**src/rtl/mem_burst_ctrl.sv**
```systemverilog
// rtl/mem_burst_ctrl.sv - burst sequencer between a command requester and a single-port synchronous memory
// Defining MEM_BURST_CTRL_VERIFY_EN adds a read-back verify pass after every written word.
module mem_burst_ctrl #(
  parameter int DATA_WIDTH  = 16,
  parameter int ADDR_WIDTH  = 10,
  parameter int LEN_WIDTH   = 4,
  parameter int MEM_LATENCY = 1
) (
  input  logic                  clk,
  input  logic                  reset_n,
  input  logic                  cmd_valid,
  output logic                  cmd_ready,
  input  logic                  cmd_write,
  input  logic [ADDR_WIDTH-1:0] cmd_addr,
  input  logic [LEN_WIDTH-1:0]  cmd_len,
  input  logic                  wr_valid,
  output logic                  wr_ready,
  input  logic [DATA_WIDTH-1:0] wr_data,
  output logic                  rd_valid,
  output logic [DATA_WIDTH-1:0] rd_data,
  output logic                  busy,
  output logic                  done,
  output logic                  verify_err,
  output logic [ADDR_WIDTH-1:0] mem_addr,
  output logic [DATA_WIDTH-1:0] mem_data,
  output logic                  mem_we,
  input  logic [DATA_WIDTH-1:0] mem_q
);

`ifdef MEM_BURST_CTRL_VERIFY_EN
  typedef enum logic [2:0] {IDLE, WRITE, READ, DRAIN, VERIFY} state_t;
  localparam int VW = $clog2(MEM_LATENCY + 2);
  localparam logic [VW-1:0] V_OPEN = VW'(MEM_LATENCY);
  localparam logic [VW-1:0] V_CMP  = VW'(MEM_LATENCY + 1);
  logic [VW-1:0] vcnt;
  logic          last_word;
`else
  typedef enum logic [2:0] {IDLE, WRITE, READ, DRAIN} state_t;
`endif

  state_t                state;
  logic [ADDR_WIDTH-1:0] cur_addr;
  logic [LEN_WIDTH-1:0]  remaining;
  // tag[0] marks a read address on mem_addr; tag[MEM_LATENCY] means mem_q holds that word now
  logic [MEM_LATENCY:0]  tag;
  logic                  word_take;

  assign word_take = wr_valid && wr_ready;

`ifndef MEM_BURST_CTRL_VERIFY_EN
  assign verify_err = 1'b0;
`endif

  always_ff @(posedge clk) begin
    if (!reset_n) begin
      state     <= IDLE;
      cmd_ready <= 1'b1;
      wr_ready  <= 1'b0;
      rd_valid  <= 1'b0;
      rd_data   <= '0;
      busy      <= 1'b0;
      done      <= 1'b0;
      mem_addr  <= '0;
      mem_data  <= '0;
      mem_we    <= 1'b0;
      cur_addr  <= '0;
      remaining <= '0;
      tag       <= '0;
`ifdef MEM_BURST_CTRL_VERIFY_EN
      verify_err <= 1'b0;
      vcnt       <= '0;
      last_word  <= 1'b0;
`endif
    end else begin
      mem_we   <= 1'b0;
      done     <= 1'b0;
      rd_valid <= 1'b0;
      tag      <= {tag[MEM_LATENCY-1:0], 1'b0};

      if (tag[MEM_LATENCY]) begin
        rd_valid <= 1'b1;
        rd_data  <= mem_q;
      end

      if (word_take) begin
        mem_addr  <= cur_addr;
        mem_data  <= wr_data;
        mem_we    <= 1'b1;
        cur_addr  <= cur_addr + 1'b1;
        remaining <= remaining - 1'b1;
      end

      case (state)
        IDLE: begin
          busy      <= 1'b0;
          cmd_ready <= 1'b1;
          if (cmd_valid && cmd_ready) begin
            busy      <= 1'b1;
            cmd_ready <= 1'b0;
            cur_addr  <= cmd_addr;
            remaining <= cmd_len;
            wr_ready  <= cmd_write;
            state     <= cmd_write ? WRITE : READ;
`ifdef MEM_BURST_CTRL_VERIFY_EN
            verify_err <= 1'b0;
`endif
          end
        end

        WRITE: begin
          if (word_take) begin
`ifdef MEM_BURST_CTRL_VERIFY_EN
            wr_ready  <= 1'b0;
            vcnt      <= '0;
            last_word <= (remaining == '0);
            state     <= VERIFY;
`else
            if (remaining == '0) begin
              wr_ready <= 1'b0;
              done     <= 1'b1;
              state    <= IDLE;
            end
`endif
          end
        end

`ifdef MEM_BURST_CTRL_VERIFY_EN
        // mem_addr/mem_data still hold the written word; mem_we has dropped so it is re-read
        VERIFY: begin
          vcnt <= vcnt + 1'b1;
          if (vcnt == V_OPEN && !last_word) wr_ready <= 1'b1;
          if (vcnt == V_CMP) begin
            if (mem_q != mem_data) verify_err <= 1'b1;
            if (last_word) begin
              done  <= 1'b1;
              state <= IDLE;
            end else if (word_take) begin
              wr_ready  <= 1'b0;
              vcnt      <= '0;
              last_word <= (remaining == '0);
            end else begin
              state <= WRITE;
            end
          end
        end
`endif

        READ: begin
          mem_addr <= cur_addr;
          cur_addr <= cur_addr + 1'b1;
          tag[0]   <= 1'b1;
          if (remaining == '0) state <= DRAIN;
          else remaining <= remaining - 1'b1;
        end

        DRAIN: begin
          if (tag[MEM_LATENCY] && tag[MEM_LATENCY-1:0] == '0) begin
            done  <= 1'b1;
            state <= IDLE;
          end
        end

        default: state <= IDLE;
      endcase
    end
  end

endmodule

```
**config.mk**
```make
export PLATFORM = ihp-sg13g2
export DESIGN_NAME = mem_burst_ctrl
export DESIGN_NICKNAME = d
export VERILOG_FILES = /design/src/rtl/mem_burst_ctrl.sv
export SDC_FILE = /design/constraint.sdc
export NUM_CORES = 1
export LEC_CHECK = 0
export ABC_AREA = 1
export ABC_CLOCK_PERIOD_IN_PS = 1400
export BUFFER_PORTS_ARGS = -buffer_cell sg13g2_buf_2
export CELL_PAD_IN_SITES_DETAIL_PLACEMENT = 1
export CELL_PAD_IN_SITES_GLOBAL_PLACEMENT = 1
export CORE_UTILIZATION = 40
export CTS_BUF_LIST = sg13g2_buf_16
export DETAILED_ROUTE_END_ITERATION = 8
export PLACE_DENSITY_LB_ADDON = 0.08
export SLEW_MARGIN = 20
export SYNTH_ARGS = -nofsm -noshare
export SYNTH_HDL_FRONTEND = slang
export SYNTH_SLANG_ARGS = --single-unit
```
**constraint.sdc**
```tcl
create_clock -name clk -period 1.4 [get_ports clk]
set_input_delay 0.28 -clock clk [delete_from_list [all_inputs] [get_ports clk]]
set_output_delay 0.28 -clock clk [all_outputs]
set_load 0.02 [all_outputs]
```
==> flow_summary_export.csv, run 1 <==
group,metric,value,unit
status,status,"complete, but fails checks",
status,violations,"max-fanout violations",
grt,grt_overflow,0,
synthesis,synth_xor_area_share,0.518,%
grt,grt_pass1_vias,3138,
clock_network,cts_setup_buffers,0,
timing,clock.fmax,806,MHz
die,nWellTaps,0,
grt,grt_max_degree,17,
grt,grtUsageTotal,7.77,%
clock_network,cts_tree,"built",
synthesis,syn_area,5600,µm²
timing,hold_viol_final,0,
hold_path,hp-class,"input pin to flip-flop",
timing,final_max_slew_viol_count,0,
critical_path,critical-path-top-delay-family,"simple AND/OR/NAND/NOR gates",
run,maxCapViolations,0,
critical_path,rrSetupSlack,0.16,ns
clock_network,cts_resized,0,
die,io_pins,100,
clock_network,cts_root_buffer,"buf_16",
timing,worstMarginPinSlew,0.199,ns
critical_path,path_depth,9,
clock_network,cts_max_level,4,
power,p_per_area,858,nW/µm²
clock_network,clock_path_buffers,2,
timing,fin_crit_sh,88.6,%
synthesis,ys_types,23,
critical_path,timing.rr.end,"cur_addr[8]$_SDFF_PN0_",
grt,grt_first_pass_wirelength,20500,µm
die,std_cell_rows,30,
grt,antenna_found_initial,0,
clock_network,clock_sinks,66,
synthesis,muxShareOfSynthArea,0,%
critical_path,critPathBufInv,3,
critical_path,path_cells,"nor2_1, inv_1, nor2_1, buf_1, buf_2, a22oi_1, nand2_1, nor2b_1, nor2b_1",
critical_path,start_kind,"flip-flop",
timing,max_slew_margin,92.0,%
detailed_routing,detail_route.first_pass.iterations,4,
detailed_routing,drc,0,
die,die_w,153,µm
detailed_routing,routed_wl,12900,µm
timing,drv_fanout,1,
critical_path,crit_arrival,1.33,ns
critical_path,critPathKind,"flip-flop to flip-flop",
timing,fin_crit,1.24,ns
critical_path,crit_fanout,5,
die,start_util,42.0,%
layout,final_area,7920,µm²
timing,finalSetupTns,0,ns
critical_path,crit_end,"cur_addr[8]$_SDFF_PN0_",
placed_design,port_buffers,98,
clock_network,hold_buffers,0,
synthesis,synth.avg_cell_area,15.7,µm²
synthesis,syn_inst,356,
placed_design,place_congestion,0.491,
die,die_area,23500,µm²
synthesis,yosysWarnings,1,
layout,nNetsFinal,603,
timing,setup_violations,0,
synthesis,synth-seq-area-share,57.7,%
timing,rsz0062_at_grt,"no",
synthesis,ys_seq_elements,66,
critical_path,endpoint_kind,"flip-flop",
critical_path,crit_required,1.49,ns
timing,worst_clock_skew,0.00359,ns
critical_path,reg2reg_depth,9,
power,p_leak,328,nW
die,core,13300,µm²
detailed_routing,detail-route-antenna-nets,0,
detailed_routing,drt_iter0_drc,111,
layout,post_route_cells_drive_above_1_share,22.0,%
layout,area_growth,41.3,%
clock_network,cts_buffers,17,
power,ir_worst_vdd,11.7,mV
synthesis,synth-simple-area-share,10.8,%
synthesis,synth_compound_area_share,22.5,%
die,die_h,153,µm
detailed_routing,num_vias,2806,
placed_design,hpwl,10300,µm
clock_network,clk_pin_slew,0.02,ns
detailed_routing,wl_per_cell,22.8,µm
critical_path,worstSetupStartpoint,"state[0]$_SDFFE_PN0P_",
critical_path,slowest_delay,0.21,ns
synthesis,synth_comb_area_leader,"compound AO/OA/AOI/OAI gates",
critical_path,worstReg2RegStart,"state[0]$_SDFFE_PN0P_",
critical_path,cp_slowest_cell,"dfrbpq_1",
detailed_routing,viasPerCell,4.98,
layout,diodes,0,
clock_network,clock_latency,0.21,ns
placed_design,dpl-instance-area,7070,µm²
-- worst register-to-register path, stage by stage (launching register included) --
cell	delay (ns)
dfrbpq_1	0.21
nor2_1	0.12
inv_1	0.11
nor2_1	0.15
buf_1	0.17
buf_2	0.13
a22oi_1	0.09
nand2_1	0.06
nor2b_1	0.04
nor2b_1	0.05
-- how the worst min path moves through the flow --
stage	start	endpoint	cells after the start
global route	mem_q[12]	rd_data[12]$_SDFFE_PN0P_	3
finish	mem_q[12]	rd_data[12]$_SDFFE_PN0P_	3
floorplan	tag[0]$_SDFF_PN0_	tag[1]$_SDFF_PN0_	2
CTS	mem_q[12]	rd_data[12]$_SDFFE_PN0P_	3
global placement	tag[0]$_SDFF_PN0_	tag[1]$_SDFF_PN0_	2
detailed placement	mem_data[10]$_SDFFE_PN0P_	mem_data[10]$_SDFFE_PN0P_	2
-- layer usage --
metal	routed length, µm	track usage [%]	share of wire, %	vias up
Metal3	5210	11.4	41	22
Metal4	110	0	0.86	0
Metal5	0	0	0	-
Metal2	7530	20.7	59	1219
Metal1	-	-	-	1565
-- state kept, by name (all words and copies together), names as in the netlist, 2 cells and up --
signal,flops
state,2
mem_addr,10
cur_addr,10
rd_data,16
tag,2
remaining,4
mem_data,16
-- cell type report --
| cell class | instances | area [µm²] |
|---|---|---|
| clock buffers | 17 | 771 |
| clock inverters | 14 | 76.2 |
| fillers | 937 | 5420 |
| inverters | 60 | 328 |
| multi-input cells | 210 | 1890 |
| flip-flops and latches | 66 | 3230 |
| tie cells | 67 | 486 |
| repair buffers | 130 | 1130 |
-- Yosys cell counts --
| cell | count | area, µm² |
|---|---|---|
| dfrbpq_1 | 66 | 3230 |
| a21oi_1 | 63 | 572 |
| inv_1 | 59 | 321 |
| o21ai_1 | 54 | 490 |
| nor2_1 | 28 | 203 |
| nand2_1 | 23 | 167 |
| buf_1 | 18 | 131 |
| a22oi_1 | 8 | 86.8 |
| nand3_1 | 8 | 72.6 |
| a221oi_1 | 5 | 72.6 |
| nor3_1 | 5 | 45.4 |
| a21o_1 | 3 | 38.1 |
| nor2b_1 | 3 | 27.2 |
| nand2_2 | 2 | 21.8 |
| nand2b_1 | 2 | 18.1 |
| xor2_1 | 2 | 29.0 |
| inv_2 | 1 | 7.26 |
| nand4_1 | 1 | 10.9 |
| nor2_2 | 1 | 10.9 |
| nor2b_2 | 1 | 12.7 |
| nor3_2 | 1 | 16.3 |
| tiehi | 1 | 7.26 |
| tielo | 1 | 7.26 |
-- where the power goes --
| part | internal [mW] | switching (mW) | total, mW |
|---|---|---|---|
| logic | 0.407 | 0.737 | 1.14 |
| clock network | 1.78 | 0.705 | 2.48 |
| registers | 3.02 | 0.140 | 3.16 |
| total | 5.21 | 1.58 | 6.79 |
-- through the flow --
| step | instances | worst slack (ns) | utilization, % | hold slack (ns) | total power [mW] |
|---|---|---|---|---|---|
| final | 564 | 0.160 | 59.4 | 0.242 | 6.79 |
| after CTS | 564 | 0.172 | 59.4 | 0.227 | 6.84 |
| after global routing | 564 | 0.0159 | 59.4 | 0.235 | 7.09 |
| after floorplan | 421 | 0.285 | - | 0.249 | 3.85 |
| after detailed placement | 533 | 0.159 | 53.0 | 0.278 | 4.33 |
| after global placement | 533 | 0.188 | 53.0 | 0.260 | 4.28 |
-- placed cells by master, fill, tap and decap left out --
master and count:
a21o_1 3, a21oi_1 63, a221oi_1 5, a22oi_1 8
buf_1 29, buf_16 17, buf_2 101, dfrbpq_1 66
inv_1 73, inv_2 1, nand2_1 23, nand2_2 2
nand2b_1 2, nand3_1 8, nand4_1 1, nor2_1 28
nor2_2 1, nor2b_1 3, nor2b_2 1, nor3_1 5
nor3_2 1, o21ai_1 54, tiehi 66, tielo 1
xor2_1 2
-- cells by family after synthesis --
logic type                after synthesis
DFF                                    66
buffers and inverters                  78
and+or+nand+nor                        75
AOI/OAI and AO/OA                     133
other                                   2
xor gates and xnor gates                2
(Power assumes the default switching activity.)
==> run 2, diff against run 1 <==
--- a/config.mk
+++ b/config.mk
@@ -10,7 +10,7 @@
 export BUFFER_PORTS_ARGS = -buffer_cell sg13g2_buf_2
 export CELL_PAD_IN_SITES_DETAIL_PLACEMENT = 1
 export CELL_PAD_IN_SITES_GLOBAL_PLACEMENT = 1
-export CORE_UTILIZATION = 40
+export CORE_UTILIZATION = 31
 export CTS_BUF_LIST = sg13g2_buf_16
 export DETAILED_ROUTE_END_ITERATION = 8
 export PLACE_DENSITY_LB_ADDON = 0.08
==> flow_summary_export.csv, run 2 (synthesis gave the netlist of run 1 again) <==
group,metric,value,unit
status,status,"complete, but fails checks",
status,violations,"max-fanout violations",
detailed_routing,detail_route.first_pass.iterations,4,
grt,grtUsageTotal,6.32,%
detailed_routing,drc,0,
timing,fin_crit,1.23,ns
die,die_area,28700,µm²
layout,mostFrequentLayoutCell,"buf_2",
clock_network,clock_latency,0.21,ns
critical_path,crit_arrival,1.33,ns
critical_path,crit_required,1.50,ns
power,fin_total_pwr,6.80,mW
placed_design,hpwl,10300,µm
clock_network,cts_setup_buffers,0,
clock_network,clk_pin_slew,0.02,ns
die,die_w,169,µm
clock_network,cts_tree,"built",
grt,antenna_found_initial,0,
die,io_pins,100,
critical_path,start_kind,"flip-flop",
die,core,17700,µm²
die,die_h,169,µm
clock_network,cts_root_buffer,"buf_16",
grt,grt_overflow,0,
die,nWellTaps,0,
timing,hold_viol_final,0,
detailed_routing,wl_per_cell,22.4,µm
clock_network,clock_path_buffers,2,
timing,worst_clock_skew,0.00586,ns
detailed_routing,routed-wl-metal3,5780,µm
layout,final_area,7950,µm²
placed_design,port_buffers,98,
hold_path,hp-class,"input pin to flip-flop",
timing,max_slew_margin,90.8,%
timing,final_max_slew_viol_count,0,
placed_design,dpl-instance-area,7100,µm²
timing,finalSetupTns,0,ns
layout,nNetsFinal,606,
layout,top_regs,"mem_data: 16 flops, rd_data: 16 flops",
run,maxCapViolations,0,
timing,fin_crit_sh,88.2,%
timing,setup_violations,0,
timing,worstMarginPinSlew,0.232,ns
detailed_routing,drt_iter0_drc,88,
detailed_routing,metal2_length,6890,µm
timing,whs,0.239,ns
clock_network,cts_buffers,17,
layout,diodes,0,
layout,area_growth,41.9,%
clock_network,clock_sinks,66,
detailed_routing,routed_wl,12700,µm
die,std_cell_rows,35,
timing,finalWorstSetupSlack,0.166,ns
timing,clock.fmax,810,MHz
clock_network,cts_max_level,4,
die,start_util,31.6,%
clock_network,hold_buffers,0,
layout,n_fill_cell,1291,
grt,grt_max_degree,17,
placed_design,place_congestion,0.494,
grt,grt_pass1_vias,3086,
placed_design,dp_worst_setup_slack,0.162,ns
grt,grt_first_pass_wirelength,20200,µm
detailed_routing,dr_wl_metal4,34,µm
power,ir_worst_vdd,7.80,mV
timing,drv_fanout,1,
detailed_routing,viasPerCell,4.91,
detailed_routing,num_vias,2786,
critical_path,crit_fanout,5,
critical_path,critPathKind,"flip-flop to flip-flop",
clock_network,cts_resized,0,
power,p_per_area,856,nW/µm²
detailed_routing,detail-route-antenna-nets,0,
layout,post_route_cells_drive_above_1_share,22.0,%
critical_path,endpoint_kind,"flip-flop",
timing,rsz0062_at_grt,"no",
power,p_leak,604,nW
layout,final_cell_mix,"buf_2 (100), inv_1 (73), dfrbpq_1 (66), tiehi (66), a21oi_1 (63)",
==> run 2: changes by cell type in the layout (fill, tap and decap cells not counted) <==
| cell | previous run | this run |
|---|---|---|
| buf_1 | 29 | 32 |
| buf_2 | 101 | 100 |
| buf_4 | 0 | 1 |
| nand2_1 | 23 | 22 |
| nand2_2 | 2 | 3 |
==> run 2: power by group <==
group | switching, mW | total [mW] | internal [mW]
Combinational | 0.729 | 1.15 | 0.417
Sequential | 0.134 | 3.16 | 3.02
Clock | 0.719 | 2.50 | 1.78
Total | 1.58 | 6.80 | 5.22
==> run 2: layer usage <==
layer	global-route usage [%]	share of wire (%)
Metal5	0	0
Metal3	10.2	46
Metal2	15.6	54
Metal4	0	0.27
==> run 2: layout make-up <==
type	instances	area, µm²	share of cell area (%)
Clock inverter	14	76.2	0.959
Clock buffer	17	771	9.70
Tie cell	67	486	6.12
Multi-Input combinational cell	210	1900	23.9
Inverter	60	328	4.13
Timing Repair Buffer	133	1150	14.5
Sequential cell	66	3230	40.7
==> run 2: path summary, 6_finish.rpt <==
| kind | slack [ns] | end | start | cells past startpoint |
|---|---|---|---|---|
| min reg2reg | 0.27 | tag[1]$_SDFF_PN0_ | tag[0]$_SDFF_PN0_ | 2 |
| max | 0.17 | cur_addr[8]$_SDFF_PN0_ | cur_addr[1]$_SDFF_PN0_ | 9 |
| max reg2reg | 0.17 | cur_addr[8]$_SDFF_PN0_ | cur_addr[1]$_SDFF_PN0_ | 9 |
| min | 0.24 | rd_data[8]$_SDFFE_PN0P_ | mem_q[8] | 3 |
==> run 2: metrics by stage <==
stage | util [%] | instances
floorplan | - | 421
global placement | 40.1 | 536
detailed placement | 40.1 | 536
CTS | 44.8 | 567
global route | 44.9 | 567
finish | 44.9 | 567
==> run 2: worst max-delay path, cell delays in order, from the launching register on <==
cell,delay [ns]
dfrbpq_1,0.21
nand2_2,0.09
nor3_2,0.10
nand3_1,0.23
nor2b_2,0.13
nand3_1,0.14
nand3_1,0.07
nand2_1,0.05
nor2b_1,0.07
nor2b_1,0.04
==> run 3, diff against run 2 <==
--- a/config.mk
+++ b/config.mk
@@ -6,12 +6,13 @@
 export NUM_CORES = 1
 export LEC_CHECK = 0
 export ABC_AREA = 1
-export ABC_CLOCK_PERIOD_IN_PS = 1400
+export ABC_CLOCK_PERIOD_IN_PS = 1500
 export BUFFER_PORTS_ARGS = -buffer_cell sg13g2_buf_2
 export CELL_PAD_IN_SITES_DETAIL_PLACEMENT = 1
 export CELL_PAD_IN_SITES_GLOBAL_PLACEMENT = 1
 export CORE_UTILIZATION = 31
 export CTS_BUF_LIST = sg13g2_buf_16
+export CTS_CLUSTER_DIAMETER = 150
 export DETAILED_ROUTE_END_ITERATION = 8
 export PLACE_DENSITY_LB_ADDON = 0.08
 export SLEW_MARGIN = 20
==> constraint.sdc (replaced) <==
create_clock -name clk -period 1.5 [get_ports clk]
set_input_delay 0.3 -clock clk [delete_from_list [all_inputs] [get_ports clk]]
set_output_delay 0.3 -clock clk [all_outputs]
set_load 0.02 [all_outputs]
==> flow_summary_export.csv, run 3 (synthesis gave the netlist of run 1 again) <==
group,metric,value,unit
status,status,"complete, but fails checks",
status,violations,"max-fanout violations",
die,die_area,28700,µm²
grt,grt_first_pass_wirelength,20500,µm
layout,final_core_util,44.6,%
placed_design,port_buffers,98,
grt,grt_overflow,0,
detailed_routing,detail-route-antenna-nets,0,
power,p_per_area,800,nW/µm²
power,comb_power_share,16.7,%
layout,mostFrequentLayoutCell,"buf_2",
critical_path,path_depth,9,
critical_path,cp_common_cell,"nand3_1",
detailed_routing,routed-wl-metal3,5760,µm
critical_path,crit_required,1.60,ns
critical_path,worstReg2RegStart,"cur_addr[0]$_SDFF_PN0_",
die,std_cell_rows,35,
critical_path,critPathBufInv,0,
timing,fin_crit_sh,89.8,%
critical_path,reg2reg_depth,9,
die,core,17700,µm²
grt,grt_pass1_vias,3144,
die,io_pins,100,
critical_path,cp_slowest_cell,"nand3_1",
critical_path,timing.rr.end,"cur_addr[8]$_SDFF_PN0_",
placed_design,placed_cells,532,
critical_path,crit_fanout,5,
detailed_routing,routed_wl,12900,µm
timing,clock.fmax,742,MHz
timing,setup_violations,0,
placed_design,dpl-instance-area,7060,µm²
clock_network,cts_max_level,4,
critical_path,path_cells,"nand2_2, nor3_2, nand3_1, nor2b_2, nand3_1, nand3_1, nand2_1, nor2b_1, nor2b_1",
timing,whs,0.260,ns
detailed_routing,wl_per_cell,22.9,µm
timing,rsz0062_at_grt,"no",
critical_path,critPathKind,"flip-flop to flip-flop",
layout,top_regs,"mem_data: 16 flops, rd_data: 16 flops",
layout,final_area,7910,µm²
detailed_routing,drc,0,
clock_network,cts_setup_buffers,0,
timing,finalSetupTns,0,ns
run,maxCapViolations,0,
clock_network,cts_buffers,17,
grt,grtUsageTotal,6.40,%
power,p_seq_share,46.6,%
critical_path,critical-path-top-delay-family,"simple AND/OR/NAND/NOR gates",
detailed_routing,dr_wl_metal4,66,µm
hold_path,hp-class,"input pin to flip-flop",
detailed_routing,detail_route.first_pass.iterations,4,
critical_path,crit_arrival,1.45,ns
layout,post_route_cells_drive_above_1_share,21.7,%
timing,max_slew_margin,90.5,%
detailed_routing,drt_iter0_drc,100,
layout,final_cell_mix,"buf_2 (98), inv_1 (73), dfrbpq_1 (66), tiehi (66), a21oi_1 (63)",
power,internal_power,4.86,mW
critical_path,crit_end,"cur_addr[8]$_SDFF_PN0_",
die,die_w,169,µm
die,nWellTaps,0,
timing,worst_clock_skew,0.00974,ns
clock_network,hold_buffers,0,
layout,area_growth,41.2,%
power,clkPwrFrac,36.6,%
layout,diodes,0,
critical_path,slowest_delay,0.27,ns
timing,final_max_slew_viol_count,0,
critical_path,worstSetupStartpoint,"cur_addr[0]$_SDFF_PN0_",
critical_path,start_kind,"flip-flop",
clock_network,cts_root_buffer,"buf_16",
grt,grt_max_degree,17,
detailed_routing,num_vias,2851,
placed_design,hpwl,10300,µm
die,start_util,31.6,%
power,swShare,23.1,%
power,switchingPower,1.46,mW
clock_network,clock_sinks,66,
timing,worstMarginPinSlew,0.238,ns
power,ir_worst_vdd,6.15,mV
timing,drv_fanout,1,
clock_network,cts_tree,"built",
layout,nNetsFinal,602,
detailed_routing,metal2_length,7080,µm
layout,instances_no_fill,563,
grt,antenna_found_initial,0,
die,die_h,169,µm
critical_path,endpoint_kind,"flip-flop",
timing,hold_viol_final,0,
placed_design,place_congestion,0.498,
timing,fin_crit,1.35,ns
power,p_leak,603,nW
clock_network,cts_resized,0,
clock_network,clock_latency,0.21,ns
critical_path,rrSetupSlack,0.15,ns
clock_network,clock_path_buffers,2,
detailed_routing,viasPerCell,5.06,
clock_network,clk_pin_slew,0.02,ns
-- run 3: layout make-up --
type / instances / area [µm²]
timing repair buffer: 129 / 1120
clock buffer: 17 / 771
clock inverter: 14 / 76.2
multi-input combinational: 210 / 1890
inverter: 60 / 328
tie: 67 / 486
sequential: 66 / 3230
fill: 1290 / 9810
-- run 3: power groups by stage --
stage / clock network (mW) / logic [mW] / registers, mW
6_report: 2.32 / 1.06 / 2.95
3_5_place_dp: 0 / 1.07 / 2.97
5_1_grt: 2.46 / 1.21 / 2.98
4_1_cts: 2.38 / 1.08 / 2.96
2_1_floorplan: 0 / 0.544 / 3.05
3_3_place_gp: 0 / 1.06 / 2.97
-- run 3: worst min path at each step --
| stage | startpoint | end | slack [ns] | cells after the start |
|---|---|---|---|---|
| 2_1_floorplan | tag[0]$_SDFF_PN0_ | tag[1]$_SDFF_PN0_ | 0.25 | 2 |
| 3_3_place_gp | tag[0]$_SDFF_PN0_ | tag[1]$_SDFF_PN0_ | 0.25 | 2 |
| 3_5_place_dp | tag[0]$_SDFF_PN0_ | tag[1]$_SDFF_PN0_ | 0.26 | 2 |
| 4_1_cts | mem_q[8] | rd_data[8]$_SDFFE_PN0P_ | 0.24 | 3 |
| 5_1_grt | mem_q[11] | rd_data[11]$_SDFFE_PN0P_ | 0.25 | 3 |
| 6_report | mem_q[8] | rd_data[8]$_SDFFE_PN0P_ | 0.26 | 3 |
-- run 3: per-stage QoR --
| stage | setup WS (ns) | total power [mW] |
|---|---|---|
| final | 0.153 | 6.33 |
| after global routing | 0.0479 | 6.65 |
| after CTS | 0.171 | 6.41 |
| after detailed placement | 0.169 | 4.04 |
| after global placement | 0.196 | 4.02 |
| after floorplan | 0.365 | 3.60 |
-- run 3: per-layer routing --
| layer | GRT usage [%] | part of all wire, % | vias up |
|---|---|---|---|
| Metal1 | - | - | 1565 |
| Metal2 | 16.2 | 55 | 1271 |
| Metal3 | 10.0 | 45 | 15 |
| Metal4 | 0 | 0.51 | 0 |
| Metal5 | 0 | 0 | - |
-- run 3: worst register-to-register path: cells and delay by family, from the launching register on --
kind	cells	stage delay (ns)
and+or+nand+nor	9	1.04
DFF	1	0.21
